File: src/rtl/vc_input_controller.sv
// Ring-NoC router input port: one DEPTH-deep FIFO per virtual channel. The link
// polarity picks the FIFO written and the FIFO drained; the drained head routes by hop count.
module vc_input_controller #(
  parameter int DATA_W = 64,
  parameter int HOP_W  = 8,
  parameter int DEPTH  = 4,
  parameter int PTR_W  = $clog2(DEPTH)
) (
  input  logic              clk,
  input  logic              reset,
  input  logic              polarity,
  input  logic              si,
  output logic              ri,
  input  logic [DATA_W-1:0] di,
  output logic              req_1,
  output logic              req_2,
  input  logic              grant_arbiter_1,
  input  logic              grant_arbiter_2,
  output logic [DATA_W-1:0] output_1,
  output logic [DATA_W-1:0] output_2,
  output logic              err_vc,
  output logic              err_hop,
  output logic [PTR_W:0]    occ_even,
  output logic [PTR_W:0]    occ_odd
);

  localparam int HOP_LSB = DATA_W - 8 - HOP_W;

  // Index 0 is the even VC FIFO, index 1 the odd VC FIFO.
  logic [1:0]        wf_sel;
  logic [1:0]        rf_sel;
  logic [1:0]        fifo_full;
  logic [1:0]        fifo_empty;
  logic [DATA_W-1:0] fifo_head [2];
  logic [PTR_W:0]    fifo_count [2];

  logic              accept;
  logic              vc_ok;
  logic              push_any;
  logic              pop_any;
  logic              drop_hop;
  logic [DATA_W-1:0] rf_head;
  logic              rf_empty;
  logic              wf_full;
  logic [HOP_W-1:0]  head_hop;
  logic              err_vc_reg;
  logic              err_hop_reg;

  assign wf_sel   = {~polarity, polarity};
  assign rf_sel   = {polarity, ~polarity};
  assign rf_head  = polarity ? fifo_head[1] : fifo_head[0];
  assign rf_empty = polarity ? fifo_empty[1] : fifo_empty[0];
  assign wf_full  = polarity ? fifo_full[0] : fifo_full[1];
  assign head_hop = rf_head[HOP_LSB +: HOP_W];

  assign ri       = reset & ~wf_full;
  assign accept   = si & ri;
  assign vc_ok    = (di[DATA_W-1] == ~polarity);
  assign push_any = accept & vc_ok;

  genvar gi;
  generate
    for (gi = 0; gi < 2; gi++) begin : g_fifo
      logic [DATA_W-1:0] mem_reg [DEPTH];
      logic [PTR_W-1:0]  wr_ptr_reg;
      logic [PTR_W-1:0]  rd_ptr_reg;
      logic [PTR_W:0]    count_reg;
      logic              fifo_push;
      logic              fifo_pop;

      assign fifo_push = push_any & wf_sel[gi];
      assign fifo_pop  = pop_any & rf_sel[gi];

      // Storage carries no reset; emptiness is tracked by the pointers alone.
      always_ff @(posedge clk) begin
        if (fifo_push) mem_reg[wr_ptr_reg] <= di;
      end

      always_ff @(posedge clk or negedge reset) begin
        if (!reset) begin
          wr_ptr_reg <= '0;
          rd_ptr_reg <= '0;
          count_reg  <= '0;
        end else begin
          if (fifo_push) wr_ptr_reg <= wr_ptr_reg + 1'b1;
          if (fifo_pop)  rd_ptr_reg <= rd_ptr_reg + 1'b1;
          // A FIFO is never written and drained in the same cycle.
          if (fifo_push)     count_reg <= count_reg + 1'b1;
          else if (fifo_pop) count_reg <= count_reg - 1'b1;
        end
      end

      assign fifo_head[gi]  = mem_reg[rd_ptr_reg];
      assign fifo_count[gi] = count_reg;
      assign fifo_full[gi]  = (count_reg == (PTR_W+1)'(DEPTH));
      assign fifo_empty[gi] = (count_reg == '0);
    end
  endgenerate

  always_comb begin
    req_1    = 1'b0;
    req_2    = 1'b0;
    output_1 = '0;
    output_2 = '0;
    pop_any  = 1'b0;
    drop_hop = 1'b0;
    if (!rf_empty) begin
      if (head_hop == '0) begin
        drop_hop = 1'b1;
        pop_any  = 1'b1;
      end else if (head_hop == HOP_W'(1)) begin
        req_2    = 1'b1;
        output_2 = rf_head;
        output_2[HOP_LSB +: HOP_W] = '0;
        pop_any  = grant_arbiter_2;
      end else begin
        req_1    = 1'b1;
        output_1 = rf_head;
        output_1[HOP_LSB +: HOP_W] = head_hop >> 1;
        pop_any  = grant_arbiter_1;
      end
    end
  end

  always_ff @(posedge clk or negedge reset) begin
    if (!reset) begin
      err_vc_reg  <= 1'b0;
      err_hop_reg <= 1'b0;
    end else begin
      err_vc_reg  <= accept & ~vc_ok;
      err_hop_reg <= drop_hop;
    end
  end

  assign err_vc   = err_vc_reg;
  assign err_hop  = err_hop_reg;
  assign occ_even = fifo_count[0];
  assign occ_odd  = fifo_count[1];

endmodule

File: config.mk
export PLATFORM = asap7
export DESIGN_NAME = vc_input_controller
export DESIGN_NICKNAME = d
export VERILOG_FILES = /design/src/rtl/vc_input_controller.sv
export SDC_FILE = /design/constraint.sdc
export NUM_CORES = 1
export LEC_CHECK = 0
export ABC_AREA = 0
export BUFFER_PORTS_ARGS = -buffer_cell BUFx3_ASAP7_75t_R
export CORE_MARGIN = 1
export CORE_UTILIZATION = 65
export CORNER = WC
export CTS_BUF_LIST = BUFx4_ASAP7_75t_R
export DETAILED_ROUTE_END_ITERATION = 10
export GPL_ROUTABILITY_DRIVEN = 0
export HOLD_SLACK_MARGIN = 6.0
export PLACE_DENSITY = 0.92
export SETUP_SLACK_MARGIN = 2.0
export SYNTH_ARGS = -nofsm -noshare
export SYNTH_HDL_FRONTEND = slang
export SYNTH_SLANG_ARGS = --single-unit
File: constraint.sdc
# times in ps, capacitances in fF
create_clock -name clk -period 1250 [get_ports clk]
set_input_delay 62.5 -clock clk [delete_from_list [all_inputs] [get_ports clk]]
set_output_delay 62.5 -clock clk [all_outputs]
set_load 3 [all_outputs]
; Word-level counts from Yosys, hierarchy flattened
; Memories as Yosys holds them, arrays and structs flattened.
; Index checks and enable logic that the tools add are counted.
[word_totals]
ff_bits = 16
ramBits = 512
in_bits = 70
out_inout_bits = 139
elab_cells = 66
mem_count = 2
[op_classes]
addsub = 8
eq_ne = 4
n_mux = 28
n_bitwise = 11
n_reduce_logical = 5
[memory_table]
columns = name, depth, word_bits, read_ports, rd_ports_with_merged_regs, write_ports, line_no
row1 = g_fifo[0].mem_reg, 4, 64, 1, 0, 1, 64  ; logic [DATA_W-1:0] mem_reg [DEPTH];
row2 = g_fifo[1].mem_reg, 4, 64, 1, 0, 1, 64
[ops]
columns = op, n
row1 = $mux W64, 7
row2 = $mux W1, 17
row3 = $mux W3, 4
row4 = $add A2 B1 Y2 const B, 4
row5 = $and A1 B1 Y1, 8
row6 = $eq A8 B1 Y1 const B, 1
row7 = $logic_not A8 Y1, 1
row8 = $add A3 B1 Y3 const B, 2
row9 = $eq A3 B3 Y1 const B, 2
row10 = $logic_not A3 Y1, 2
row11 = $sub A3 B1 Y3 const B, 2
row12 = $reduce_bool A2 Y1, 2
row13 = $not A1 Y1, 3
row14 = $eq A1 B1 Y1, 1

; Depth between registers and ports, before layout
; Gate-level depths: netlist of run 1.
[logic_depth]
depth_word = 9
ltp_mapped = 12
mapped_depth_nobuf = 8

; Least setup slack after synthesis of run 1
; OpenSTA, ideal clock, no wires.
[synth_path]
path_type = register to output
from = reg g_fifo[1].rd_ptr_reg[0]
to = out output_1[46]
arrival_time_ps = 549.2
required_ps = 1187.5
setup_slack_ps = 638.3
stages_incl_launch_ff = 11
path_buffers = 3
path_cell_list = DFFASRHQNx1 > INVx1 > BUFx3 > NAND2x1 > AO33x2 > AO221x1 > OR5x1 > AND2x2 > BUFx6f > BUFx6f > AND3x2
[synth_between]
elab_chain_len = 6
elab_cells_between_ends = 7
classes_between = eq/ne (1) / mux (4) / reduce/logical (1) / memory (1)
[synth_rtl]
columns = element, line_no
row1 = "start, declared", 66  ; logic [PTR_W-1:0] rd_ptr_reg;
row2 = "start signal, assigned", 86  ; if (fifo_pop) rd_ptr_reg <= rd_ptr_reg + 1'b1;
row3 = $mem_v2 Z4 W64 (*), --
row4 = $mux W64 (*), 51  ; assign rf_head = polarity ? fifo_head[1] : fifo_head[0];
row5 = $eq A8 B1 Y1, 111  ; end else if (head_hop == HOP_W'(1)) begin
row6 = $mux W64, 111
row7 = $mux W64 (*), 108  ; if (head_hop == '0) begin
row8 = $mux W64 (*), 107  ; if (!rf_empty) begin
row9 = "end, declared", 19  ; output logic [DATA_W-1:0] output_1,
; Mark *: on every way between the ends. The rest lies on a longest branch, timed or not.

; Final worst setup path of run 1
[layout_path]
from = reg g_fifo[1].rd_ptr_reg[1]
to = out output_2[63]
[layout_between]
elab_chain_len = 6
elab_cells_between_ends = 7
classes_between = eq/ne (1) / mux (4) / reduce/logical (1) / memory (1)
[layout_rtl]
columns = element, line_no
row1 = $mem_v2 Z4 W64 (*), --
row2 = $mux W64 (*), 51
row3 = $eq A8 B1 Y1, 111
row4 = $mux W64, 111
row5 = $mux W64 (*), 108
row6 = $mux W64 (*), 107
row7 = "end, declared", 20  ; output logic [DATA_W-1:0] output_2,
; Marked as above.

==> results of run 1 <==
## path summary, 6_finish.rpt
| check | from | endpoint | slack (ps) | cells past startpoint |
|---|---|---|---|---|
| setup reg to reg | g_fifo[1].rd_ptr_reg[1] | err_hop | 364 | 9 |
| max in group asynchronous | reset | err_hop | 1177 | 6 |
| min in group asynchronous | reset | occ_even[1] | 32 | 6 |
| setup / recovery | g_fifo[1].rd_ptr_reg[1] | output_2[63] | 115 | 10 |
| hold reg to reg | g_fifo[0].mem_reg[1][63] | g_fifo[0].mem_reg[1][63] | 84 | 1 |
| hold / removal | grant_arbiter_1 | g_fifo[1].rd_ptr_reg[1] | 24 | 5 |
## metrics by stage
| step | instance area (µm²) | setup WS, ps | hold WS (ps) | util | instances |
|---|---|---|---|---|---|
| floorplan | 362 | 638 | 34.3 | - | 2912 |
| global placement | 368 | 323 | 74.8 | 0.675 | 3088 |
| detailed placement | 368 | 310 | 74.4 | 0.675 | 3088 |
| CTS | 401 | 129 | 7.43 | 0.735 | 3494 |
| global route | 402 | 73.2 | 10.7 | 0.737 | 3497 |
| finish | 402 | 115 | 24.2 | 0.737 | 3497 |
## cells by family after synthesis
group	synth area share
AND/OR/NAND/NOR	0.260
AO/OA/AOI/OAI	0.215
flip-flops	0.430
buffers and inverters	0.0879
XOR/XNOR	0.00650
other	0.000242
## placed cells by master (no fill, tap or decap), types with 9 or more instances in the layout
cell,count
OR3x1,116
OA211x2,234
OR2x2,11
INVx1,262
NOR2x1,454
BUFx3,208
DFFASRHQNx1,16
OA21x2,12
TIEHIx1,16
DFFHQNx1,512
INVx2,19
AO21x1,510
BUFx2,282
BUFx4,124
AND2x2,82
AND3x1,61
NAND2x1,258
AND4x1,57
TIELOx1,9
BUFx5,12
AND3x2,9
## power by group through the flow
stage	Combinational [mW]	Clock, mW	Sequential, mW
after detailed placement	0.949	0	0.920
after CTS	0.988	0.275	0.906
after global routing	1.05	0.290	0.918
after global placement	0.934	0	0.915
after floorplan	0.814	0	0.903
final	1.00	0.276	0.907
## final cells by class
class,count,area share
well taps,172,0.0125
tie cells,25,0.00272
flip-flops and latches,528,0.387
multi-input cells,1859,0.432
repair buffers,507,0.103
inverters,266,0.0291
clock buffers,124,0.0315
clock inverters,16,0.00232
## repair_timing
| item | CTS | global route |
|---|---|---|
| setup endpoints to repair | 0 | 0 |
| endpoints found under the hold margin | 532 | 1 |
| hold buffers | 266 | 1 |
## routing by layer
| metal | vias to the layer above | wire (µm) |
|---|---|---|
| M1 | 10300 | - |
| M2 | 14100 | 2530 |
| M3 | 2052 | 3930 |
| M4 | 328 | 1070 |
| M5 | 4 | 262 |
| M6 | 2 | 3 |
| M7 | - | 3 |
## worst reg2reg max path, stage by stage, from the launching register on
cell	delay, ps
DFFASRHQNx1	90
BUFx2	104
INVx2	111
OA211x2	107
OR3x1	63
AOI211x1	26
AND5x1	66
AND2x2	98
BUFx3	127
AND2x2	66
==> impl_results.md, run 1 <==
* Unrepaired setup endpoints after global routing: false
* Slew headroom at 0.173
* Synth Warn # at 1
* Clock network power share at 0.126
* First-pass GRT wire length at 12.1 mm
* Die ar. at 654 µm²
* Drt drc at 0
* Worst-margin pin slew at 265 ps
* Rows at 86
* Die Span Y at 25.6 µm
* Tot GR Track Use at 0.141
* Post-synthesis sequential area ratio at 0.430
* Family with the most delay on the worst path: buffers and inverters
* Pin count of the biggest net entering global routing at 110
* Final Critical Period at 1135 ps
* Cts repair resizes at 0
* Buf/Inv on CP at 4
* Status: completed
* Synthesized area per cell at 0.125 µm²
* Grt M3 use at 0.304
* Pleak at 4470 nW
* Initial Util at 0.662
* Required @ worst endpoint at 1188 ps
* Fin. max-slew vios at 0
* Boundary Pins at 209
* DRT Wirelength at 7.79 mm
* CP peak stage delay at 116 ps
* Top post-synthesis cells by area: DFFHQNx1 (41%), AO21x1 (12%), NOR2x1 (11%)
* Seq pwr share at 0.415
* Sw Pwr at 0.735 mW
* Crit-path slowest cell: BUFx3
* Setup total negative slack at 0 ps
* Worst EP arrival at 1073 ps
* Prevailing post-synth register cell: DFFHQNx1
* WL/cell at 2.23 µm
* P&R area growth vs syn at 11.4%
* Synth top area share at 0.414
* PwrDens at 5440 mW/mm²
* Remaining Overflow, GRT at 0
* Final nets at 3,347
* Multi-input gate area at 174 µm²
* Post-DP HPWL at 4.80 mm
* Register Area at 155 µm²
* Most Crowded Layer GR: M2
* Clock Sinks at 528
* Switching part of the total at 0.336
* Combinational power share at 0.459
* Worst Hold Class: input port to register
* CP Max Fanout at 33
* CP Cell Sequence: BUFx2, INVx2, OA211x2, OR3x1, AOI211x1, AND5x1, AND2x2, BUFx3, AND4x1, BUFx3
* Hold Fails Final Rpt at 0
* Number of global-route vias before repair at 25,100
* Antenna Nets Post-Route at 0
* Post-synth cell types at 41
* FFs w/ async S/R, synth at 0.0303
* Initial drt markers at 660
* Worst Path Class, Setup: register to output port
* CTS Buf Count at 90
* Worst IR Drop VDD at 2120 µV
* Setup Fix Bufs, Post-CTS at 0
* Startpoint Class: register
* Vias at 26,800
* Cell Int Power at 1.45 mW
* Yosys top cell by area: DFFHQNx1
* Number of flip-flops under the largest register name at 512
* CTS tree: built
* Pwr Total at 2.19 mW
* Achievable clock frequency at 881 MHz
* Most frequent cells after synthesis: DFFHQNx1 (512), AO21x1 (510), NOR2x1 (454)
* Cell with the most instances after synthesis: DFFHQNx1
* Core footprint at 545 µm²
* Routing usage on M4 at 0.0380
* Share of cells above drive strength 1 at 0.305
* Crit end category: output port
* Drt pass-1 iters at 4
* Cell repeated most along the worst path: BUFx3
* Die X at 25.6 µm
* Final Skew at 13.6 ps
* Cell Area, Synth at 361 µm²
* FILL cells at 2,438
* Clk Latency, worst-skew pair at 160 ps
* Root Buffer: BUFx4
* Clock Tree Buf Depth at 3
* Max-cap violations at 0
* Yosys reg bits at 528
* Clk pin slew, worst setup/hold paths at 29 ps
* Input/output buffers at 199
* Synth Instances at 2,889
* # H-tree levels at 3
* Final worst path period share at 0.908
* M2 GRT Util at 0.310
* N_diodes at 0
* Vias per cell at 7.66
* Final setup viols at 0
No activity file was read; power rests on OpenSTA's default activity.
==> run 2, diff against run 1 <==
--- a/config.mk
+++ b/config.mk
@@ -14,7 +14,7 @@
 export DETAILED_ROUTE_END_ITERATION = 10
 export GPL_ROUTABILITY_DRIVEN = 0
 export HOLD_SLACK_MARGIN = 6.0
-export PLACE_DENSITY = 0.92
+export PLACE_DENSITY = 0.87
 export SETUP_SLACK_MARGIN = 2.0
 export SYNTH_ARGS = -nofsm -noshare
 export SYNTH_HDL_FRONTEND = slang
==> run 2 against run 1 <==
Final area is 0.17% higher. Total power is 0.68% higher. Count of clock-buffer cells in the layout is 12 higher. Sequential power hardly changed. Largest cell class unchanged. Highest routed layer is now M5.
==> impl_results.md, run 2 (synthesis results as in run 1) <==
* Status: completed (unchanged)
* Remaining Overflow, GRT at 0 (unchanged)
* Final Skew at 16.3 ps (was 13.6 ps)
* Die X at 25.6 µm (unchanged)
* Core footprint at 545 µm² (unchanged)
* Number of flip-flops under the largest register name at 512 (unchanged)
* Tot GR Track Use at 0.143 (was 0.141)
* N_diodes at 0 (unchanged)
* Hold Fails Final Rpt at 0 (unchanged)
* Unrepaired setup endpoints after global routing: false (unchanged)
* Worst Path Class, Setup: register to output port (unchanged)
* FILL cells at 2,552 (was 2,438)
* Vias per cell at 7.58 (was 7.66)
* Commonest non-fill, non-tap cell in the layout: DFFHQNx1 (unchanged)
* Final Critical Period at 1199 ps (was 1135 ps)
* Die Span Y at 25.6 µm (unchanged)
* Clock Tree Buf Depth at 3 (unchanged)
* Worst Hold Class: input port to register (unchanged)
* PwrDens at 5470 mW/mm² (was 5440 mW/mm²)
* Worst reg2reg startpoint: g_fifo[1].rd_ptr_reg[1] (unchanged)
* FF-to-FF path depth at 7 (was 9)
* Clock Sinks at 528 (unchanged)
* Input/output buffers at 199 (unchanged)
* Antenna Nets Post-Route at 0 (unchanged)
* Final setup viols at 0 (unchanged)
* CP Max Fanout at 39 (was 33)
* Fin. max-slew vios at 0 (unchanged)
* Root Buffer: BUFx4 (unchanged)
* Initial Util at 0.662 (unchanged)
* Area post-placement at 368 µm² (about the same)
* Startpoint Class: register (unchanged)
* DRT Wirelength at 7.83 mm (was 7.79 mm)
* Pleak at 4470 nW (about the same)
* WL/cell at 2.23 µm (about the same)
* Setup total negative slack at 0 ps (unchanged)
* Required @ worst endpoint at 1188 ps (about the same)
* Design area at 403 µm² (was 402 µm²)
* Fin Hold WS at 26.1 ps (was 24.2 ps)
* CTS tree: built (unchanged)
* Slew headroom at 0.0685 (was 0.173)
* Register Area at 155 µm² (unchanged)
* Register-to-Register Setup Slack at 402 ps (was 364 ps)
* Clk pin slew, worst setup/hold paths at 28 ps (was 29 ps)
* Clk Latency, worst-skew pair at 162 ps (was 160 ps)
* WHS Path Cells at 5 (unchanged)
* Drt drc at 0 (unchanged)
* # H-tree levels at 3 (unchanged)
* Min-Delay Endpoint: g_fifo[1].mem_reg[2][0] (was g_fifo[1].rd_ptr_reg[1])
* Worst reg2reg path endpoint: err_hop (unchanged)
* Initial drt markers at 655 (was 660)
* Crit end category: output port (unchanged)
* Die ar. at 654 µm² (unchanged)
* Final core occ at 0.738 (was 0.737)
* Worst EP arrival at 1137 ps (was 1073 ps)
* Post-DP HPWL at 4.74 mm (was 4.80 mm)
* CTS Buf Count at 91 (was 90)
* Worst-margin pin slew at 298 ps (was 265 ps)
* Rows at 86 (unchanged)
* P&R area growth vs syn at 11.6% (was 11.4%)
* Number of global-route vias before repair at 25,000 (was 25,100)
* Achievable clock frequency at 834 MHz (was 881 MHz)
* Worst IR Drop VDD at 2230 µV (was 2120 µV)
* Hold path start: di[0] (was grant_arbiter_1)
* Pin count of the biggest net entering global routing at 105 (was 110)
* Share of cells above drive strength 1 at 0.308 (was 0.305)
* Final worst path period share at 0.959 (was 0.908)
* Commonest non-fill, non-tap cells in the layout: DFFHQNx1 (512), AO21x1 (510), NOR2x1 (454) (unchanged)
* Boundary Pins at 209 (unchanged)
* First-pass GRT wire length at 12.3 mm (was 12.1 mm)
* Final nets at 3,345 (was 3,347)
* Max-cap violations at 0 (unchanged)
* Multi-input gate area at 174 µm² (unchanged)
* Vias at 26,600 (was 26,800)
* Drt pass-1 iters at 4 (unchanged)
## run 2: cell count changes in the layout (fill, tap and decap cells not counted)
cell | previous run | this run
BUFx4 | 124 | 136
BUFx5 | 12 | 9
INVx2 | 19 | 27
BUFx2 | 282 | 284
BUFx24 | 2 | 0
BUFx3 | 208 | 207
BUFx6f | 3 | 4
## run 2: cell type report
cell class,count,share of cell area
tie cells,25,0.00272
flip-flops and latches,528,0.386
repair buffers,504,0.100
clock buffers,136,0.0345
well taps,172,0.0125
inverters,266,0.0291
clock inverters,24,0.00348
multi-input cells,1859,0.431
## run 2: worst max-delay path: stages, from the launching register on
cell	delay, ps
DFFASRHQNx1	208
INVx2	132
OA211x2	106
OR3x1	61
AOI211x1	28
AND5x1	66
AND2x2	140
BUFx2	118
AND4x1	66
BUFx3	36
## run 2: through the flow
step           std cells  total power, mW  setup WS [ps]
6_report            3514             2.20           50.8
5_1_grt             3514             2.27           17.2
4_1_cts             3510             2.19           67.0
3_5_place_dp        3086             1.87            244
3_3_place_gp        3086             1.85            270
2_1_floorplan       2912             1.72            638
## run 2: how the worst max path moves through the flow
| stage | startpoint | end | slack (ps) | depth (start not counted) |
|---|---|---|---|---|
| floorplan | g_fifo[1].rd_ptr_reg[0] | output_1[46] | 638 | 10 |
| global placement | g_fifo[1].rd_ptr_reg[1] | output_2[21] | 270 | 9 |
| detailed placement | g_fifo[1].rd_ptr_reg[1] | output_2[9] | 244 | 9 |
| CTS | g_fifo[1].rd_ptr_reg[1] | output_2[12] | 67 | 9 |
| global route | g_fifo[1].rd_ptr_reg[1] | output_2[8] | 17 | 9 |
| finish | g_fifo[1].rd_ptr_reg[1] | output_2[12] | 51 | 9 |
## run 2: per-layer routing
metal	track usage	wire length, µm
M2	0.319	2590
M3	0.303	3900
M7	0	0
M4	0.0369	1060
M5	0.0374	275
M6	0	0
## run 2: timing repair
| action | 4_1_cts | 5_1_grt |
|---|---|---|
| hold endpoints to repair | 534 | 5 |
| hold buffers | 264 | 4 |
| setup buffers | 0 | 0 |
| resized for setup | 0 | 0 |
## run 2: power breakdown
part | leakage (nW) | internal (mW) | switching [mW]
logic | 2560 | 0.545 | 0.450
clock network | 241 | 0.154 | 0.142
registers | 1660 | 0.758 | 0.148
total | 4470 | 1.46 | 0.740
==> run 3, diff against run 2 <==
--- a/config.mk
+++ b/config.mk
@@ -8,13 +8,13 @@
 export ABC_AREA = 0
 export BUFFER_PORTS_ARGS = -buffer_cell BUFx3_ASAP7_75t_R
 export CORE_MARGIN = 1
-export CORE_UTILIZATION = 65
+export CORE_UTILIZATION = 50
 export CORNER = WC
 export CTS_BUF_LIST = BUFx4_ASAP7_75t_R
 export DETAILED_ROUTE_END_ITERATION = 10
 export GPL_ROUTABILITY_DRIVEN = 0
 export HOLD_SLACK_MARGIN = 6.0
-export PLACE_DENSITY = 0.87
+export PLACE_DENSITY = 0.7
 export SETUP_SLACK_MARGIN = 2.0
 export SYNTH_ARGS = -nofsm -noshare
 export SYNTH_HDL_FRONTEND = slang
==> run 3 against run 2 <==
Clock skew shrank 3.7 ps. Setup slack gained 69 ps. Non-clock buffer count stayed put. Register-to-register slack worse by 14 ps. Clock power about the same. Count of clock-buffer cells in the layout grew 6. Global-route usage down 2.9 points. Wire length is 3.5% higher. Cell count up 2.0%. Flip-flop and latch count unchanged. Core utilization fell by 17 points. Critical path depth unchanged. Critical path type unchanged. Largest cell class unchanged.
==> impl_results.md, run 3 (synthesis results as in run 1) <==
* Core footprint at 717 µm² (was 545 µm²)
* Worst EP arrival at 1068 ps (was 1137 ps)
* Critical Path Stages at 9 (unchanged)
* Final worst path period share at 0.904 (was 0.959)
* Final Skew at 12.6 ps (was 16.3 ps)
* Clk pin slew, worst setup/hold paths at 28 ps (about the same)
* Tot GR Track Use at 0.114 (was 0.143)
* PwrDens at 5430 mW/mm² (was 5470 mW/mm²)
* Finished Layout Cells at 3,585 (was 3,514)
* Vias per cell at 7.37 (was 7.58)
* Worst IR Drop VDD at 2290 µV (was 2230 µV)
* Crit-path slowest cell: DFFASRHQNx1 (unchanged)
* Root Buffer: BUFx4 (unchanged)
* Share of cells above drive strength 1 at 0.307 (was 0.308)
* Family with the most delay on the worst path: buffers and inverters (was simple AND/OR/NAND/NOR gates)
* Final core occ at 0.565 (was 0.738)
* Die X at 28.9 µm (was 25.6 µm)
* Drt pass-1 iters at 4 (unchanged)
* Setup total negative slack at 0 ps (unchanged)
* FF-to-FF path depth at 11 (was 7)
* CP Cell Sequence: INVx1, NAND2x1, AO33x2, AO221x1, OR5x1, AND2x2, BUFx2, AND3x2, BUFx3 (was INVx2, OA211x2, OR3x1, AOI211x1, AND5x1, AND2x2, BUFx2, AND4x1, BUFx3)
* Worst-margin pin slew at 285 ps (was 298 ps)
* Design area at 405 µm² (was 403 µm²)
* CTS Buf Count at 93 (was 91)
* Antenna Nets Post-Route at 0 (unchanged)
* Hold Fails Final Rpt at 0 (unchanged)
* Status: completed (unchanged)
* # H-tree levels at 3 (unchanged)
* Crit end category: output port (unchanged)
* Cts repair resizes at 0 (unchanged)
* Initial drt markers at 559 (was 655)
* Number of flip-flops under the largest register name at 512 (unchanged)
* Die Span Y at 28.9 µm (was 25.6 µm)
* Drt drc at 0 (unchanged)
* Commonest non-fill, non-tap cell in the layout: DFFHQNx1 (unchanged)
* Die ar. at 833 µm² (was 654 µm²)
* Worst reg2reg path endpoint: g_fifo[0].mem_reg[3][55] (was err_hop)
* N_diodes at 0 (unchanged)
* Remaining Overflow, GRT at 0 (unchanged)
* Input/output buffers at 199 (unchanged)
* Worst Path Class, Setup: register to output port (unchanged)
* Clk Latency, worst-skew pair at 161 ps (was 162 ps)
* Max-cap violations at 0 (unchanged)
* Slew headroom at 0.109 (was 0.0685)
* Commonest non-fill, non-tap cells in the layout: DFFHQNx1 (512), AO21x1 (510), NOR2x1 (454) (unchanged)
* Worst reg2reg startpoint: occ_even[0] (was g_fifo[1].rd_ptr_reg[1])
* Clock Sinks at 528 (unchanged)
* Startpoint Class: register (unchanged)
* Register-to-Register Setup Slack at 388 ps (was 402 ps)
* Number of global-route vias before repair at 24,300 (was 25,000)
* CP Max Fanout at 33 (was 39)
* Pin count of the biggest net entering global routing at 95 (was 105)
* Initial Util at 0.503 (was 0.662)
* Min-Delay Endpoint: occ_odd[1] (was g_fifo[1].mem_reg[2][0])
* Achievable clock frequency at 885 MHz (was 834 MHz)
* DRT Wirelength at 8.11 mm (was 7.83 mm)
* Pleak at 4480 nW (was 4470 nW)
* Vias at 26,400 (was 26,600)
* WHS Path Cells at 5 (unchanged)
* Worst setup margin at 120 ps (was 50.8 ps)
* Worst slack at placement at 295 ps (was 244 ps)
* Fin. max-slew vios at 0 (unchanged)
* Rows at 99 (was 86)
* Buf/Inv on CP at 3 (unchanged)
* CP peak stage delay at 198 ps (was 208 ps)
* Area post-placement at 370 µm² (was 368 µm²)
* Boundary Pins at 209 (unchanged)
* P&R area growth vs syn at 12.2% (was 11.6%)
* Hold path start: grant_arbiter_1 (was di[0])
* Cell Count Post-Placement at 3,162 (was 3,086)
* Final setup viols at 0 (unchanged)
* Post-DP HPWL at 4.88 mm (was 4.74 mm)
* Unrepaired setup endpoints after global routing: false (unchanged)
* Final nets at 3,347 (was 3,345)
* Final Critical Period at 1130 ps (was 1199 ps)
* WL/cell at 2.26 µm (was 2.23 µm)
* First-pass GRT wire length at 12.4 mm (was 12.3 mm)
* Required @ worst endpoint at 1188 ps (about the same)
* Worst Hold Class: input port to register (unchanged)
* Clock Tree Buf Depth at 3 (unchanged)
* CTS tree: built (unchanged)
-- run 3: changes by cell type in the layout (fill, tap and decap cells not counted), sizes merged --
| cell | change |
|---|---|
| BUF | +6 |
| INV | -11 |
-- run 3: cell type report --
| type | instances | area, µm² |
|---|---|---|
| tie cells | 25 | 1.09 |
| well taps | 248 | 7.23 |
| multi-input cells | 1859 | 174 |
| repair buffers | 504 | 40.7 |
| clock inverters | 13 | 0.787 |
| flip-flops and latches | 528 | 155 |
| inverters | 266 | 11.7 |
| fillers | 3739 | 312 |
| clock buffers | 142 | 14.5 |
-- run 3: where the power goes --
group	switching [mW]	internal, mW	leakage, nW	total (mW)
logic	0.448	0.544	2570	0.995
clock network	0.139	0.159	244	0.299
registers	0.146	0.758	1660	0.906
-- run 3: per-layer routing --
metal	track usage	part of all wire	wire [µm]	up-vias
M1	-	-	-	10300
M2	0.268	0.39	3170	14300
M3	0.240	0.49	3990	1488
M4	0.0256	0.091	734	239
M5	0.0223	0.026	210	0
M6	0	0	0	0
M7	0	0	0	-
-- run 3: worst max path at each step --
stage                        end  slack, ps               startpoint
floorplan           output_1[46]        638  g_fifo[1].rd_ptr_reg[0]
global placement    output_1[59]        317                 polarity
detailed placement  output_1[59]        295  g_fifo[1].rd_ptr_reg[0]
CTS                 output_1[59]        113  g_fifo[1].rd_ptr_reg[0]
global route        output_1[61]         62  g_fifo[1].rd_ptr_reg[0]
finish              output_1[62]        120  g_fifo[1].rd_ptr_reg[0]
-- run 3: through the flow --
| step | power [mW] | hold WS [ps] |
|---|---|---|
| 2_1_floorplan | 1.72 | 34.3 |
| 3_3_place_gp | 1.86 | 78.5 |
| 3_5_place_dp | 1.87 | 78.8 |
| 4_1_cts | 2.20 | 11.1 |
| 5_1_grt | 2.28 | 7.58 |
| 6_report | 2.20 | 25.6 |
-- run 3: timing repair --
| item | CTS | global route |
|---|---|---|
| hold endpoints to repair | 533 | 1 |
| hold buffers | 267 | 1 |
| setup buffers | 0 | 0 |
| setup endpoints to repair | 0 | 0 |
-- run 3: tightest hold or removal path: stages --
cell     delay [ps]
BUFx2            19
BUFx3            23
OA211x2          50
AO21x1           39
XNOR2x1          15
